File: config.mk
export PLATFORM = asap7
export DESIGN_NAME = sram_port_arbiter
export DESIGN_NICKNAME = d
export VERILOG_FILES = /design/src/rtl/sram_arb_pkg.sv /design/src/rtl/sram_rr_arbiter.sv /design/src/rtl/sram_port_arbiter.sv
export SDC_FILE = /design/constraint.sdc
export NUM_CORES = 1
export LEC_CHECK = 0
export ABC_AREA = 1
export CORE_MARGIN = 1
export CORE_UTILIZATION = 50
export CORNER = BC
export CTS_CLUSTER_SIZE = 25
export DETAILED_ROUTE_END_ITERATION = 8
export DONT_BUFFER_PORTS = 1
export PLACE_DENSITY = 0.76
export SETUP_SLACK_MARGIN = 40.0
export SYNTH_ARGS = -nofsm -noshare
export SYNTH_HDL_FRONTEND = slang
export SYNTH_HIERARCHICAL = 1
export SYNTH_MINIMUM_KEEP_SIZE = 0
export SYNTH_SLANG_ARGS = --single-unit
File: constraint.sdc
# times in ps, capacitances in fF
create_clock -name clk -period 310 [get_ports clk]
set_clock_uncertainty 10 [all_clocks]
set_input_delay 15.5 -clock clk [delete_from_list [all_inputs] [get_ports clk]]
set_output_delay 15.5 -clock clk [all_outputs]
set_load 1 [all_outputs]
File: src/rtl/sram_arb_pkg.sv
// Shared types and widths for the SRAM port-0 arbiter.
package sram_arb_pkg;

  localparam int ADDR_W = 9;
  localparam int DATA_W = 32;
  localparam int MASK_W = DATA_W / 8;

  typedef struct packed {
    logic              we;
    logic [MASK_W-1:0] wmask;
    logic [ADDR_W-1:0] addr;
    logic [DATA_W-1:0] wdata;
  } sram_req_t;

  typedef enum logic {
    REQ_A = 1'b0,
    REQ_B = 1'b1
  } req_id_t;

  // One slot of the read-return pipeline.
  typedef struct packed {
    logic    valid;
    req_id_t id;
  } rd_tag_t;

endpackage

File: src/rtl/sram_rr_arbiter.sv
// Two-way round-robin grant. The pointer remembers who was served last and
// only moves when a grant (which is always a transfer) is issued.
module sram_rr_arbiter (
  input  logic       clk,
  input  logic       rst_n,
  input  logic [1:0] req,
  output logic [1:0] gnt
);

  // 1 = B has priority on a tie; reset gives A priority.
  logic prio_b_q;
  logic prio_b_d;

  // Grant selection and pointer update; no grants while reset is asserted.
  always_comb begin
    gnt      = 2'b00;
    prio_b_d = prio_b_q;
    if (rst_n) begin
      if (req[0] && req[1]) begin
        gnt = prio_b_q ? 2'b10 : 2'b01;
      end else begin
        gnt = req;
      end
    end
    if (gnt[0]) begin
      prio_b_d = 1'b1;
    end else if (gnt[1]) begin
      prio_b_d = 1'b0;
    end
  end

  // Pointer register.
  always_ff @(posedge clk) begin
    if (!rst_n) begin
      prio_b_q <= 1'b0;
    end else begin
      prio_b_q <= prio_b_d;
    end
  end

endmodule

File: src/rtl/sram_port_arbiter.sv
// Shares SRAM port 0 between requesters A and B. Accepted requests are
// registered straight onto the macro pins; reads are tagged and the data is
// steered back to the issuing requester RD_LAT edges after acceptance.
import sram_arb_pkg::*;

module sram_port_arbiter #(
  parameter int RD_LAT = 2
) (
  input  logic              clk,
  input  logic              rst_n,
  input  logic              a_valid,
  output logic              a_ready,
  input  logic              a_we,
  input  logic [MASK_W-1:0] a_wmask,
  input  logic [ADDR_W-1:0] a_addr,
  input  logic [DATA_W-1:0] a_wdata,
  output logic              a_rvalid,
  output logic [DATA_W-1:0] a_rdata,
  input  logic              b_valid,
  output logic              b_ready,
  input  logic              b_we,
  input  logic [MASK_W-1:0] b_wmask,
  input  logic [ADDR_W-1:0] b_addr,
  input  logic [DATA_W-1:0] b_wdata,
  output logic              b_rvalid,
  output logic [DATA_W-1:0] b_rdata,
  output logic              sram_csb0,
  output logic              sram_web0,
  output logic [MASK_W-1:0] sram_wmask0,
  output logic [ADDR_W-1:0] sram_addr0,
  output logic [DATA_W-1:0] sram_din0,
  input  logic [DATA_W-1:0] sram_dout0,
  output logic              busy
);

  logic [1:0] gnt;
  sram_req_t  a_req;
  sram_req_t  b_req;
  sram_req_t  sel_req;
  req_id_t    sel_id;
  logic       xfer;

  logic              csb_q, csb_d;
  logic              web_q, web_d;
  logic [MASK_W-1:0] wmask_q, wmask_d;
  logic [ADDR_W-1:0] addr_q, addr_d;
  logic [DATA_W-1:0] din_q, din_d;

  rd_tag_t [RD_LAT-1:0] pipe_q, pipe_d;
  rd_tag_t              head;

  logic              a_rvalid_q, a_rvalid_d;
  logic              b_rvalid_q, b_rvalid_d;
  logic [DATA_W-1:0] a_rdata_q, a_rdata_d;
  logic [DATA_W-1:0] b_rdata_q, b_rdata_d;
  logic              busy_c;

  sram_rr_arbiter u_rr (
    .clk   (clk),
    .rst_n (rst_n),
    .req   ({b_valid, a_valid}),
    .gnt   (gnt)
  );

  assign a_ready = gnt[0];
  assign b_ready = gnt[1];
  assign a_req   = {a_we, a_wmask, a_addr, a_wdata};
  assign b_req   = {b_we, b_wmask, b_addr, b_wdata};

  // Payload mux and next values for the macro pins and the return pipeline.
  always_comb begin
    xfer    = |gnt;
    sel_req = gnt[1] ? b_req : a_req;
    sel_id  = gnt[1] ? REQ_B : REQ_A;

    csb_d   = 1'b1;
    web_d   = 1'b1;
    wmask_d = '0;
    addr_d  = addr_q;
    din_d   = din_q;
    if (xfer) begin
      csb_d   = 1'b0;
      web_d   = ~sel_req.we;
      wmask_d = sel_req.we ? sel_req.wmask : '0;
      addr_d  = sel_req.addr;
      din_d   = sel_req.wdata;
    end

    pipe_d[0].valid = xfer && !sel_req.we;
    pipe_d[0].id    = sel_id;
    for (int i = 1; i < RD_LAT; i++) begin
      pipe_d[i] = pipe_q[i-1];
    end

    head       = pipe_q[RD_LAT-1];
    a_rvalid_d = head.valid && (head.id == REQ_A);
    b_rvalid_d = head.valid && (head.id == REQ_B);
    a_rdata_d  = a_rvalid_d ? sram_dout0 : a_rdata_q;
    b_rdata_d  = b_rvalid_d ? sram_dout0 : b_rdata_q;

    busy_c = 1'b0;
    for (int i = 0; i < RD_LAT; i++) begin
      busy_c = busy_c | pipe_q[i].valid;
    end
  end

  // Macro pin registers, return pipeline and response registers.
  always_ff @(posedge clk) begin
    if (!rst_n) begin
      csb_q      <= 1'b1;
      web_q      <= 1'b1;
      wmask_q    <= '0;
      addr_q     <= '0;
      din_q      <= '0;
      pipe_q     <= '0;
      a_rvalid_q <= 1'b0;
      b_rvalid_q <= 1'b0;
      a_rdata_q  <= '0;
      b_rdata_q  <= '0;
    end else begin
      csb_q      <= csb_d;
      web_q      <= web_d;
      wmask_q    <= wmask_d;
      addr_q     <= addr_d;
      din_q      <= din_d;
      pipe_q     <= pipe_d;
      a_rvalid_q <= a_rvalid_d;
      b_rvalid_q <= b_rvalid_d;
      a_rdata_q  <= a_rdata_d;
      b_rdata_q  <= b_rdata_d;
    end
  end

  assign sram_csb0   = csb_q;
  assign sram_web0   = web_q;
  assign sram_wmask0 = wmask_q;
  assign sram_addr0  = addr_q;
  assign sram_din0   = din_q;
  assign a_rvalid    = a_rvalid_q;
  assign b_rvalid    = b_rvalid_q;
  assign a_rdata     = a_rdata_q;
  assign b_rdata     = b_rdata_q;
  assign busy        = busy_c;

endmodule

==> results of run 1 <==
-- per-stage QoR --
step	util [%]	hold slack (ps)	cell area [sq um]	cells	power, mW
after floorplan	-	7.367	87.84	713	0.7936
after global placement	51.49	9.246	87.92	775	0.7877
after detailed placement	51.49	9.643	87.92	775	0.7901
after CTS	61.81	-53.45	105.5	971	1.547
after global routing	70.19	-45.47	119.9	1166	1.656
final	70.19	-42.18	119.9	1166	1.620
-- timing repair --
item                                    4_1_cts  5_1_grt
endpoints found under the setup margin        0        0
endpoints found under the hold margin       114       97
hold buffers                                164      195
-- cells in the mapped netlist --
cell      count
INVx1       116
BUFx2        19
NOR2x1       42
AND2x2       80
NOR2x2        5
NAND3x1      41
BUFx3        19
INVx3         3
AOI21x1      37
DFFHQNx1    118
NAND2x2       1
OAI21x1      74
BUFx6f        3
BUFx4f        3
INVx2         2
NAND2x1     150
-- cells by family (layout without fill, tap and decap cells) --
family | Yosys count | count (layout) | share of synthesized area (%)
flip-flops | 118 | 118 | 39.17
AND/OR/NAND/NOR | 319 | 319 | 35.57
AO/OA/AOI/OAI | 111 | 111 | 14.74
buffers and inverters | 165 | 522 | 10.52
-- flip-flops by register name, summed over array words and instances (netlist names) --
register	count
a_rdata	32
a_rvalid	1
b_rdata	32
b_rvalid	1
head	2
pipe_d	2
sram_addr0	9
sram_csb0	1
sram_din0	32
sram_web0	1
sram_wmask0	4
u_rr/prio_b_q	1
-- worst max path at each step --
stage	endpoint	slack, ps	cells past startpoint
after global routing	sram_wmask0[2]	51	10
after detailed placement	sram_din0[31]	83	6
final	sram_din0[5]	61	8
after floorplan	sram_din0[1]	125	8
after global placement	sram_din0[28]	90	6
after CTS	sram_addr0[7]	84	6
-- power by group through the flow --
stage,registers [mW],clock network [mW],logic (mW)
6_report,0.618,0.732,0.270
4_1_cts,0.618,0.733,0.195
3_5_place_dp,0.635,0,0.155
2_1_floorplan,0.634,0,0.160
3_3_place_gp,0.634,0,0.153
5_1_grt,0.619,0.757,0.280
-- cell type report --
type | count | area, sq um
flip-flops and latches | 118 | 34.41
clock buffers | 24 | 5.016
inverters | 121 | 5.409
multi-input cells | 430 | 44.25
repair buffers | 369 | 27.32
clock inverters | 8 | 0.6561
well taps | 96 | 2.799
fillers | 673 | 50.90
-- worst register-to-register path: cells and delay by family (launching register included) --
family	cells	stage delay, ps
buf+inv	3	94
flops	1	46
compound gates	2	21
simple gates	3	73
-- routing by layer --
| layer | track usage, % | wire length, um |
|---|---|---|
| M7 | 0 | 0 |
| M6 | 0 | 0 |
| M5 | 3.664 | 133 |
| M4 | 6.767 | 322 |
| M3 | 20.40 | 1055 |
| M2 | 18.78 | 662 |
==> out/metrics.yaml, run 1 <==
clocking:
  path_clk_slew_ps: 11
  clock_sinks: 118
  cts_tree: "done"
  cts_resized: 0
  cts_buffers: 17
  clkLatencyLatePin_ps: 61
  clockBufferDepth: 2
  cts-root-buf: "BUFx4"
  cts_setup_buffers: 0
  htreeDepth: 4
global_route:
  grt_usage_pct: 10.12
  grt-ovfl-total: 0
  grt_pass1_wl_mm: 3.005
  first_global_vias: 6277
  grt_max_degree: 79
yosys:
  synth_largest_area_cell: "DFFHQNx1"
  seq_area_frac_synth_pct: 39.17
  yosys.area.top_type_share_pct: 39.17
  avgSynthCellArea_sq_um: 0.1232
  synth_area_sq_um: 87.84
  synth_cell_types: 16
  syn-num-nets: 841
  ys_ff_latch: 118
  syn_inst: 713
  synth_area_leaders: "DFFHQNx1 39%, NAND2x1 15%, OAI21x1 9.8%"
  yosys_warnings: 33
critical_path:
  ff2ff_path_depth: 8
  critical_path.top_delay_family: "buffers and inverters"
  crit_path_top_delay_cell: "BUFx3"
  cp_slowest_stage_delay_ps: 54
  arrival_ps: 294
  crit_path_start_kind: "flip-flop"
  regToRegStartpoint: "u_rr/prio_b_q"
  path_buf_inv: 3
  rrSetupSlack_ps: 61
  timing.critical_path.fanout_max: 41
  endpoint_kind: "flip-flop"
  crit_chain: "OAI21x1 > BUFx2 > NOR2x2 > NOR2x2 > BUFx3 > NAND3x1 > OAI21x1 > BUFx2"
  crit_required_ps: 356
  r2r_end: "sram_din0[5]"
  crit_path_start: "u_rr/prio_b_q"
  criticalPathCategory: "flip-flop to flip-flop"
final_layout:
  drive_gt1_share_pct: 46.07
  final_common_cell: "BUFx2"
  antenna_cells: 0
  nNetsFinal: 1185
  layout_common_cells: "359 x BUFx2, 149 x NAND2x1, 118 x DFFHQNx1"
  areaGrowthSynthToFinish_pct: 36.45
timing:
  layout_setup_ws_ps: 61.37
  min_period_over_period_pct: 80.20
  drv_slew: 0
  hold_slack_ps: -42.18
  setup_viol: 0
  final_hold_viol_count: 58
  fmax_ghz: 4.022
  rsz0062_at_grt: "false"
  tightest_slew_ps: 219.6
  relSlewSlack_pct: 31.39
  setup_tns_ps: 0
  min_period_ps: 248.6
die:
  core_area_sq_um: 170.8
  chipHeight_um: 15.25
  chipWidth_um: 15.25
  initial_utilization_pct: 51.44
  fp-row-count: 48
  ios: 244
  dieArea_sq_um: 232.7
placement:
  gp_congestion: 0.5615
  hpwl_mm: 1.275
  dpl_worst_slack_ps: 83.19
  portBuffers: 0
pwr:
  peakVddDrop_uv: 4597
  power_frac_seq_pct: 38.2
  p_int_mw: 1.208
  p_sw_share_pct: 25.42
  power_density_nw_per_um2: 13510
  power.static_leakage_nw: 81.17
  p_clk_share_pct: 45.2
  combPwrFrac_pct: 16.7
  p_switching_mw: 0.4116
routing:
  vias: 7047
  drt_iter0_drc: 106
  via_per_inst: 6.044
  drt.antenna.violating_nets: 0
  routed_wirelength_mm: 2.173
  drtPass1Iterations: 4
  drc_errors: 0
  detail_route.wl_per_cell_um: 1.864
status:
  violations: "negative hold slack"
  status: "finished, violations left"
worst_hold_path:
  whs_path_depth: 3
  min-delay-start: "b_wdata[8]"
  holdPathEnd: "sram_din0[8]"
  min_path_type: "input pin to flip-flop"
job:
  drv_cap: 0
Power figures use the tool's default switching activity.
==> inputs of run 2 (changes only) <==
--- a/config.mk
+++ b/config.mk
@@ -5,7 +5,7 @@
 export SDC_FILE = /design/constraint.sdc
 export NUM_CORES = 1
 export LEC_CHECK = 0
-export ABC_AREA = 1
+export ABC_AREA = 0
 export CORE_MARGIN = 1
 export CORE_UTILIZATION = 50
 export CORNER = BC
==> constraint.sdc (replaced) <==
# times in ps, capacitances in fF
create_clock -name clk -period 260 [get_ports clk]
set_clock_uncertainty 10 [all_clocks]
set_input_delay 13 -clock clk [delete_from_list [all_inputs] [get_ports clk]]
set_output_delay 13 -clock clk [all_outputs]
set_load 1 [all_outputs]
==> run 2 against run 1 <==
  * The run still ends with negative hold slack unresolved
  * First-iteration DRC count rose by 87%
  * Non-clock buffer count is 55 lower
  * Sequential cell count unchanged
  * Critical endpoint is now sram_wmask0[1]
==> out/metrics.yaml, run 2 <==
global_route:
  grt-ovfl-total: 0  # unchanged
  first_global_vias: 5641  # -10%
  grt_pass1_wl_mm: 2.867  # -4.6%
  grt_max_degree: 120  # +52%
  grt_usage_pct: 10.81  # +0.69 points
placement:
  hpwl_mm: 1.219  # -4.4%
  portBuffers: 0  # unchanged
  place_inst: 660  # -15%
  gp_congestion: 0.5778  # +2.9%
final_layout:
  layout_common_cells: "308 x BUFx2, 118 x INVx1, 117 x DFFHQNx1"
  utilization_pct: 68.48  # -1.7 points
  nNetsFinal: 1022  # -14%
  final_common_cell: "BUFx2"
  areaGrowthSynthToFinish_pct: 33.65
  n_fill_cell: 592  # -12%
  antenna_cells: 0  # unchanged
  stdcell_count: 994  # -15%
  seqCellArea_sq_um: 34.42  # about the same
  multiInputGateArea_sq_um: 31.62  # -29%
  drive_gt1_share_pct: 56.19  # +10 points
die:
  chipWidth_um: 14.38  # -5.7%
  dieArea_sq_um: 206.8  # -11%
  chipHeight_um: 14.38  # -5.7%
  core_area_sq_um: 149.6  # -12%
  initial_utilization_pct: 51.24  # -0.20 points
  fp-row-count: 45  # -6.3%
  ios: 244  # unchanged
timing:
  min_period_over_period_pct: 80.43  # +0.22 points
  drv_slew: 0  # unchanged
  hold_slack_ps: -33.10  # +9.083 ps
  relSlewSlack_pct: 23.77  # -7.6 points
  tightest_slew_ps: 243.9  # +24.38 ps
  fmax_ghz: 4.782  # +19%
  setup_tns_ps: 0  # unchanged
  final_hold_viol_count: 45  # -22%
  setup_viol: 0  # unchanged
  min_period_ps: 209.1  # -39.52 ps
  rsz0062_at_grt: "false"
critical_path:
  crit_path_start_kind: "flip-flop"
  ff2ff_path_depth: 8  # unchanged
  setup.worst_path.end: "sram_wmask0[1]"
  r2r_end: "sram_wmask0[1]"
  endpoint_kind: "flip-flop"
  crit_required_ps: 303  # -53 ps
  criticalPathCategory: "flip-flop to flip-flop"
  timing.critical_path.fanout_max: 40  # -2.4%
  arrival_ps: 252  # -42 ps
  crit_path_start: "u_rr/prio_b_q"
  regToRegStartpoint: "u_rr/prio_b_q"
  rrSetupSlack_ps: 51  # -10 ps
routing:
  drt.antenna.violating_nets: 0  # unchanged
  drtPass1Iterations: 4  # unchanged
  routed_wirelength_mm: 2.202  # +1.3%
  vias: 6908  # -2.0%
  drc_errors: 0  # unchanged
  drt_iter0_drc: 198  # +87%
  via_per_inst: 6.950  # +15%
  detail_route.wl_per_cell_um: 2.215  # +19%
yosys:
  syn_inst: 614  # -14%
  yosys.area.top_type_share_pct: 44.89  # +5.7 points
  synthFlopType: "DFFHQNx1"
  synth_commonest_cells: "118 x DFFHQNx1, 118 x INVx1, 82 x OA21x2, 65 x OA211x2, 64 x OR3x1"
  yosys_warnings: 33  # unchanged
  avgSynthCellArea_sq_um: 0.1248  # +1.3%
  syn-num-nets: 742  # -12%
  seq_area_frac_synth_pct: 44.89  # +5.7 points
  synth_largest_area_cell: "DFFHQNx1"
  synth_area_leaders: "DFFHQNx1 45%, OA21x2 11%, OA211x2 9.9%"
  ys_ff_latch: 118  # unchanged
  synth_area_sq_um: 76.65  # -13%
  postSynth.asyncResetShare_pct: 0  # unchanged
  synth_cell_types: 24  # +8
clocking:
  clock_sinks: 118  # unchanged
  htreeDepth: 4  # unchanged
  path_clk_slew_ps: 11  # about the same
  cts_setup_buffers: 0  # unchanged
  cts_tree: "done"
  clockBufferDepth: 2  # unchanged
  cts_buffers: 17  # unchanged
  clkLatencyLatePin_ps: 60  # about the same
  cts-root-buf: "BUFx4"
worst_hold_path:
  min_path_type: "input pin to flip-flop"
status:
  status: "finished, violations left"
  violations: "negative hold slack"
pwr:
  power.static_leakage_nw: 67.32  # -17%
  power_density_nw_per_um2: 17450  # +29%
  peakVddDrop_uv: 5583  # +21%
job:
  drv_cap: 0  # unchanged
-- run 2: kinds of logic (layout without fill, tap and decap cells) --
family                 after synthesis  in the layout  synth area share [%]
AOI/OAI and AO/OA                  196            196                 26.78
buffers and inverters              174            464                 13.85
and+or+nand+nor                    126            126                 14.48
DFF                                118            118                 44.89
-- run 2: metrics by stage --
stage                     cell area (sq um)  hold slack, ps  worst slack, ps  total power, mW
after global placement                75.10           6.412            58.17           0.9103
after detailed placement              75.10           6.027            51.76           0.9124
final                                 102.4          -33.10            50.89            1.788
after CTS                             90.32          -47.35            51.29            1.728
after floorplan                       76.65           2.714            79.87           0.9190
after global routing                  102.4          -35.19            47.92            1.820
-- run 2: how the worst min path moves through the flow --
stage	startpoint	end	cells after the start
after global routing	a_wmask[0]	sram_wmask0[0]	3
final	a_wmask[2]	sram_wmask0[2]	3
after floorplan	rst_n	u_rr/prio_b_q	2
after global placement	a_valid	u_rr/prio_b_q	2
after detailed placement	rst_n	sram_web0	1
after CTS	b_we	pipe_d[3]	2
-- run 2: per-layer routing --
metal	vias to the layer above	GRT usage, %	wire (um)
M1	2570	-	-
M2	3460	20.42	656
M3	701	20.66	1086
M4	175	6.878	304
M5	2	5.448	155
M6	0	0	1
M7	-	0	0
-- run 2: power by group --
group          leakage, nW  total [mW]  switching [mW]  internal, mW
clock                 4.55       0.782           0.276         0.507
combinational         43.5       0.258           0.111         0.147
sequential            19.3       0.747          0.0192         0.727
total                 67.3        1.79           0.406          1.38
-- run 2: worst max-delay path, stage by stage, from the launching register on --
cell and delay, ps:
DFFHQNx1 45, NAND2x2 14, AND3x2 27, BUFx6f 22, AND2x2 19, BUFx2 12, AO21x1 10, BUFx2 13
AND3x1 17
-- run 2: area by class of cell --
| class | instances | share of cell area (%) |
|---|---|---|
| flip-flops and latches | 118 | 33.60 |
| well taps | 90 | 2.562 |
| clock inverters | 1 | 0.07116 |
| inverters | 121 | 5.238 |
| clock buffers | 28 | 4.796 |
| multi-input cells | 322 | 30.87 |
| repair buffers | 314 | 22.86 |
-- run 2: timing repair --
action | in CTS | in global routing
hold endpoints to repair | 118 | 88
endpoints found under the setup margin | 0 | 3
hold buffers | 139 | 166
==> inputs of run 3 (changes only) <==
==> constraint.sdc (replaced) <==
# times in ps, capacitances in fF
create_clock -name clk -period 200 [get_ports clk]
set_clock_uncertainty 10 [all_clocks]
set_input_delay 10 -clock clk [delete_from_list [all_inputs] [get_ports clk]]
set_output_delay 10 -clock clk [all_outputs]
set_load 1 [all_outputs]
==> run 3 against run 2 <==
  * The run still ends with negative hold slack unresolved
  * Critical path depth fell by 2
  * Final cell count decreased by 0.91%
  * Clock-buffer cell count fell by 4
  * Sequential share of layout area is 0.55 points lower
  * Critical path type unchanged
  * Highest routed layer is now M5
==> out/metrics.yaml, run 3 (same netlist as run 2, synthesis figures left out) <==
routing:
  detail_route.wl_per_cell_um: 2.325  # +4.9%
  drt_iter0_drc: 190  # -4.0%
  drt.antenna.violating_nets: 0  # unchanged
  drtPass1Iterations: 6  # +2
  drc_errors: 0  # unchanged
  wl_m4_um: 340  # +12%
  route.m3.wl_mm: 1.133  # +4.3%
  routed_wirelength_mm: 2.290  # +4.0%
  vias: 6995  # +1.3%
  m2Wirelength_um: 658  # +0.30%
  via_per_inst: 7.102  # +2.2%
final_layout:
  final_common_cell: "BUFx2"
  final_area_sq_um: 104.1  # +1.7%
  layout_common_cells: "273 x BUFx2, 118 x INVx1, 117 x DFFHQNx1"
  n_fill_cell: 592  # unchanged
  nNetsFinal: 1010  # -1.2%
  drive_gt1_share_pct: 56.54  # +0.34 points
  areaGrowthSynthToFinish_pct: 35.86
  antenna_cells: 0  # unchanged
status:
  violations: "negative hold slack"
  status: "finished, violations left"
timing:
  drv_slew: 0  # unchanged
  relSlewSlack_pct: 72.71  # +49 points
  layout_setup_ws_ps: 14.56  # -36.33 ps
  fmax_ghz: 5.393  # +13%
  min_period_ps: 185.4  # -23.67 ps
  setup_viol: 0  # unchanged
  rsz0062_at_grt: "true"
  hold_slack_ps: -53.66  # -20.57 ps
  final_hold_viol_count: 114  # +150%
  setup_tns_ps: 0  # unchanged
  min_period_over_period_pct: 92.72  # +12 points
  tightest_slew_ps: 87.34  # -156.6 ps
critical_path:
  crit_chain: "BUFx3 > OA211x2 > BUFx6f > NOR2x1 > AO21x1 > OA21x2"
  critical_path.top_delay_family: "compound AO/OA/AOI/OAI gates"
  rrSetupSlack_ps: 15  # -36 ps
  crit_cells: 6  # -2
  endpoint_kind: "flip-flop"
  regToRegStartpoint: "u_rr/prio_b_q"
  path_buf_inv: 2  # -1
  crit_path_top_delay_cell: "DFFHQNx1"
  ff2ff_path_depth: 6  # -2
  arrival_ps: 227  # -25 ps
  r2r_end: "sram_din0[3]"
  crit_required_ps: 242  # -61 ps
  crit_path_start: "u_rr/prio_b_q"
  cp_slowest_stage_delay_ps: 44  # about the same
  crit_path_start_kind: "flip-flop"
  timing.critical_path.fanout_max: 15  # -63%
  setup.worst_path.end: "sram_din0[3]"
  criticalPathCategory: "flip-flop to flip-flop"
clocking:
  clkLatencyLatePin_ps: 60  # about the same
  cts_buffers: 17  # unchanged
  cts_tree: "done"
  path_clk_slew_ps: 12  # about the same
  htreeDepth: 4  # unchanged
  clock_sinks: 118  # unchanged
  cts-root-buf: "BUFx4"
  clockBufferDepth: 2  # unchanged
pwr:
  p_sw_share_pct: 22.98  # +0.25 points
  combPwrFrac_pct: 14.0  # -0.5 points
  peakVddDrop_uv: 9228  # +65%
  p_int_mw: 1.925  # +39%
  p_clk_share_pct: 47.2  # +3.4 points
  power_frac_seq_pct: 38.8  # -3.0 points
  p_switching_mw: 0.5745  # +41%
  power.static_leakage_nw: 67.82  # +0.74%
  power_density_nw_per_um2: 24010  # +38%
global_route:
  grt_pass1_wl_mm: 2.889  # +0.77%
  grt_usage_pct: 10.91  # +0.11 points
  first_global_vias: 5620  # -0.37%
  grt_max_degree: 122  # +1.7%
  grt-ovfl-total: 0  # unchanged
job:
  drv_cap: 0  # unchanged
placement:
  dpl_worst_slack_ps: 18.46  # -33.30 ps
  placedInstanceArea_sq_um: 75.60  # +0.66%
  portBuffers: 0  # unchanged
  gp_congestion: 0.5830  # +0.90%
  hpwl_mm: 1.231  # +1.0%
die:
  fp-row-count: 45  # unchanged
  initial_utilization_pct: 51.24  # unchanged
  dieArea_sq_um: 206.8  # unchanged
  chipWidth_um: 14.38  # unchanged
  core_area_sq_um: 149.6  # unchanged
  chipHeight_um: 14.38  # unchanged
  ios: 244  # unchanged
worst_hold_path:
  min_path_type: "input pin to flip-flop"
==> run 3: cell types whose count changed in the layout (fill, tap and decap cells not counted), sizes merged <==
cell	delta
INV	+8
BUF	-19
OA211	+2
==> run 3: worst min path at each step <==
| stage | start | endpoint | slack (ps) | cells past startpoint |
|---|---|---|---|---|
| after floorplan | rst_n | u_rr/prio_b_q | -0.3 | 2 |
| after global placement | a_valid | u_rr/prio_b_q | 3 | 2 |
| after detailed placement | a_we | pipe_d[3] | 3 | 1 |
| after CTS | rst_n | sram_web0 | -59 | 1 |
| after global routing | rst_n | sram_web0 | -52 | 1 |
| final | rst_n | sram_csb0 | -54 | 1 |
==> run 3: routing by layer <==
layer,GRT usage [%],part of all wire [%]
M2,20.82,29
M7,0,0
M5,5.251,6.9
M4,6.915,15
M6,0,0
M3,20.91,49
==> run 3: final cells by class <==
class	count	area [sq um]	area share (%)
clock buffer	24	5.336	5.125
timing repair inverter	1	0.05832	0.05601
multi-input combinational	324	32.48	31.20
inverter	121	5.380	5.167
sequential	118	34.42	33.06
tap	90	2.624	2.520
timing repair buffer	299	23.21	22.29
clock inverter	8	0.6124	0.5881
==> run 3: timing repair <==
action	4_1_cts	5_1_grt
gates cloned	8	1
resized for setup	18	13
setup buffers	7	2
endpoints found under the setup margin	102	94
pin swaps	5	1
hold buffers	121	149
hold endpoints to repair	118	114
==> run 3: power groups by stage <==
stage / combinational [mW] / sequential [mW] / clock (mW)
after floorplan: 0.207 / 0.991 / 0
after global placement: 0.193 / 0.994 / 0
after detailed placement: 0.196 / 0.994 / 0
after CTS: 0.269 / 0.969 / 1.18
after global routing: 0.360 / 0.972 / 1.21
final: 0.349 / 0.971 / 1.18
==> run 3: through the flow <==
| stage | util [%] | hold slack, ps | total power [mW] | cells |
|---|---|---|---|---|
| floorplan | - | -0.2862 | 1.198 | 614 |
| global placement | 50.54 | 3.009 | 1.186 | 665 |
| detailed placement | 50.54 | 3.082 | 1.190 | 665 |
| CTS | 61.80 | -59.35 | 2.420 | 833 |
| global route | 69.61 | -52.18 | 2.544 | 985 |
| finish | 69.61 | -53.66 | 2.500 | 985 |
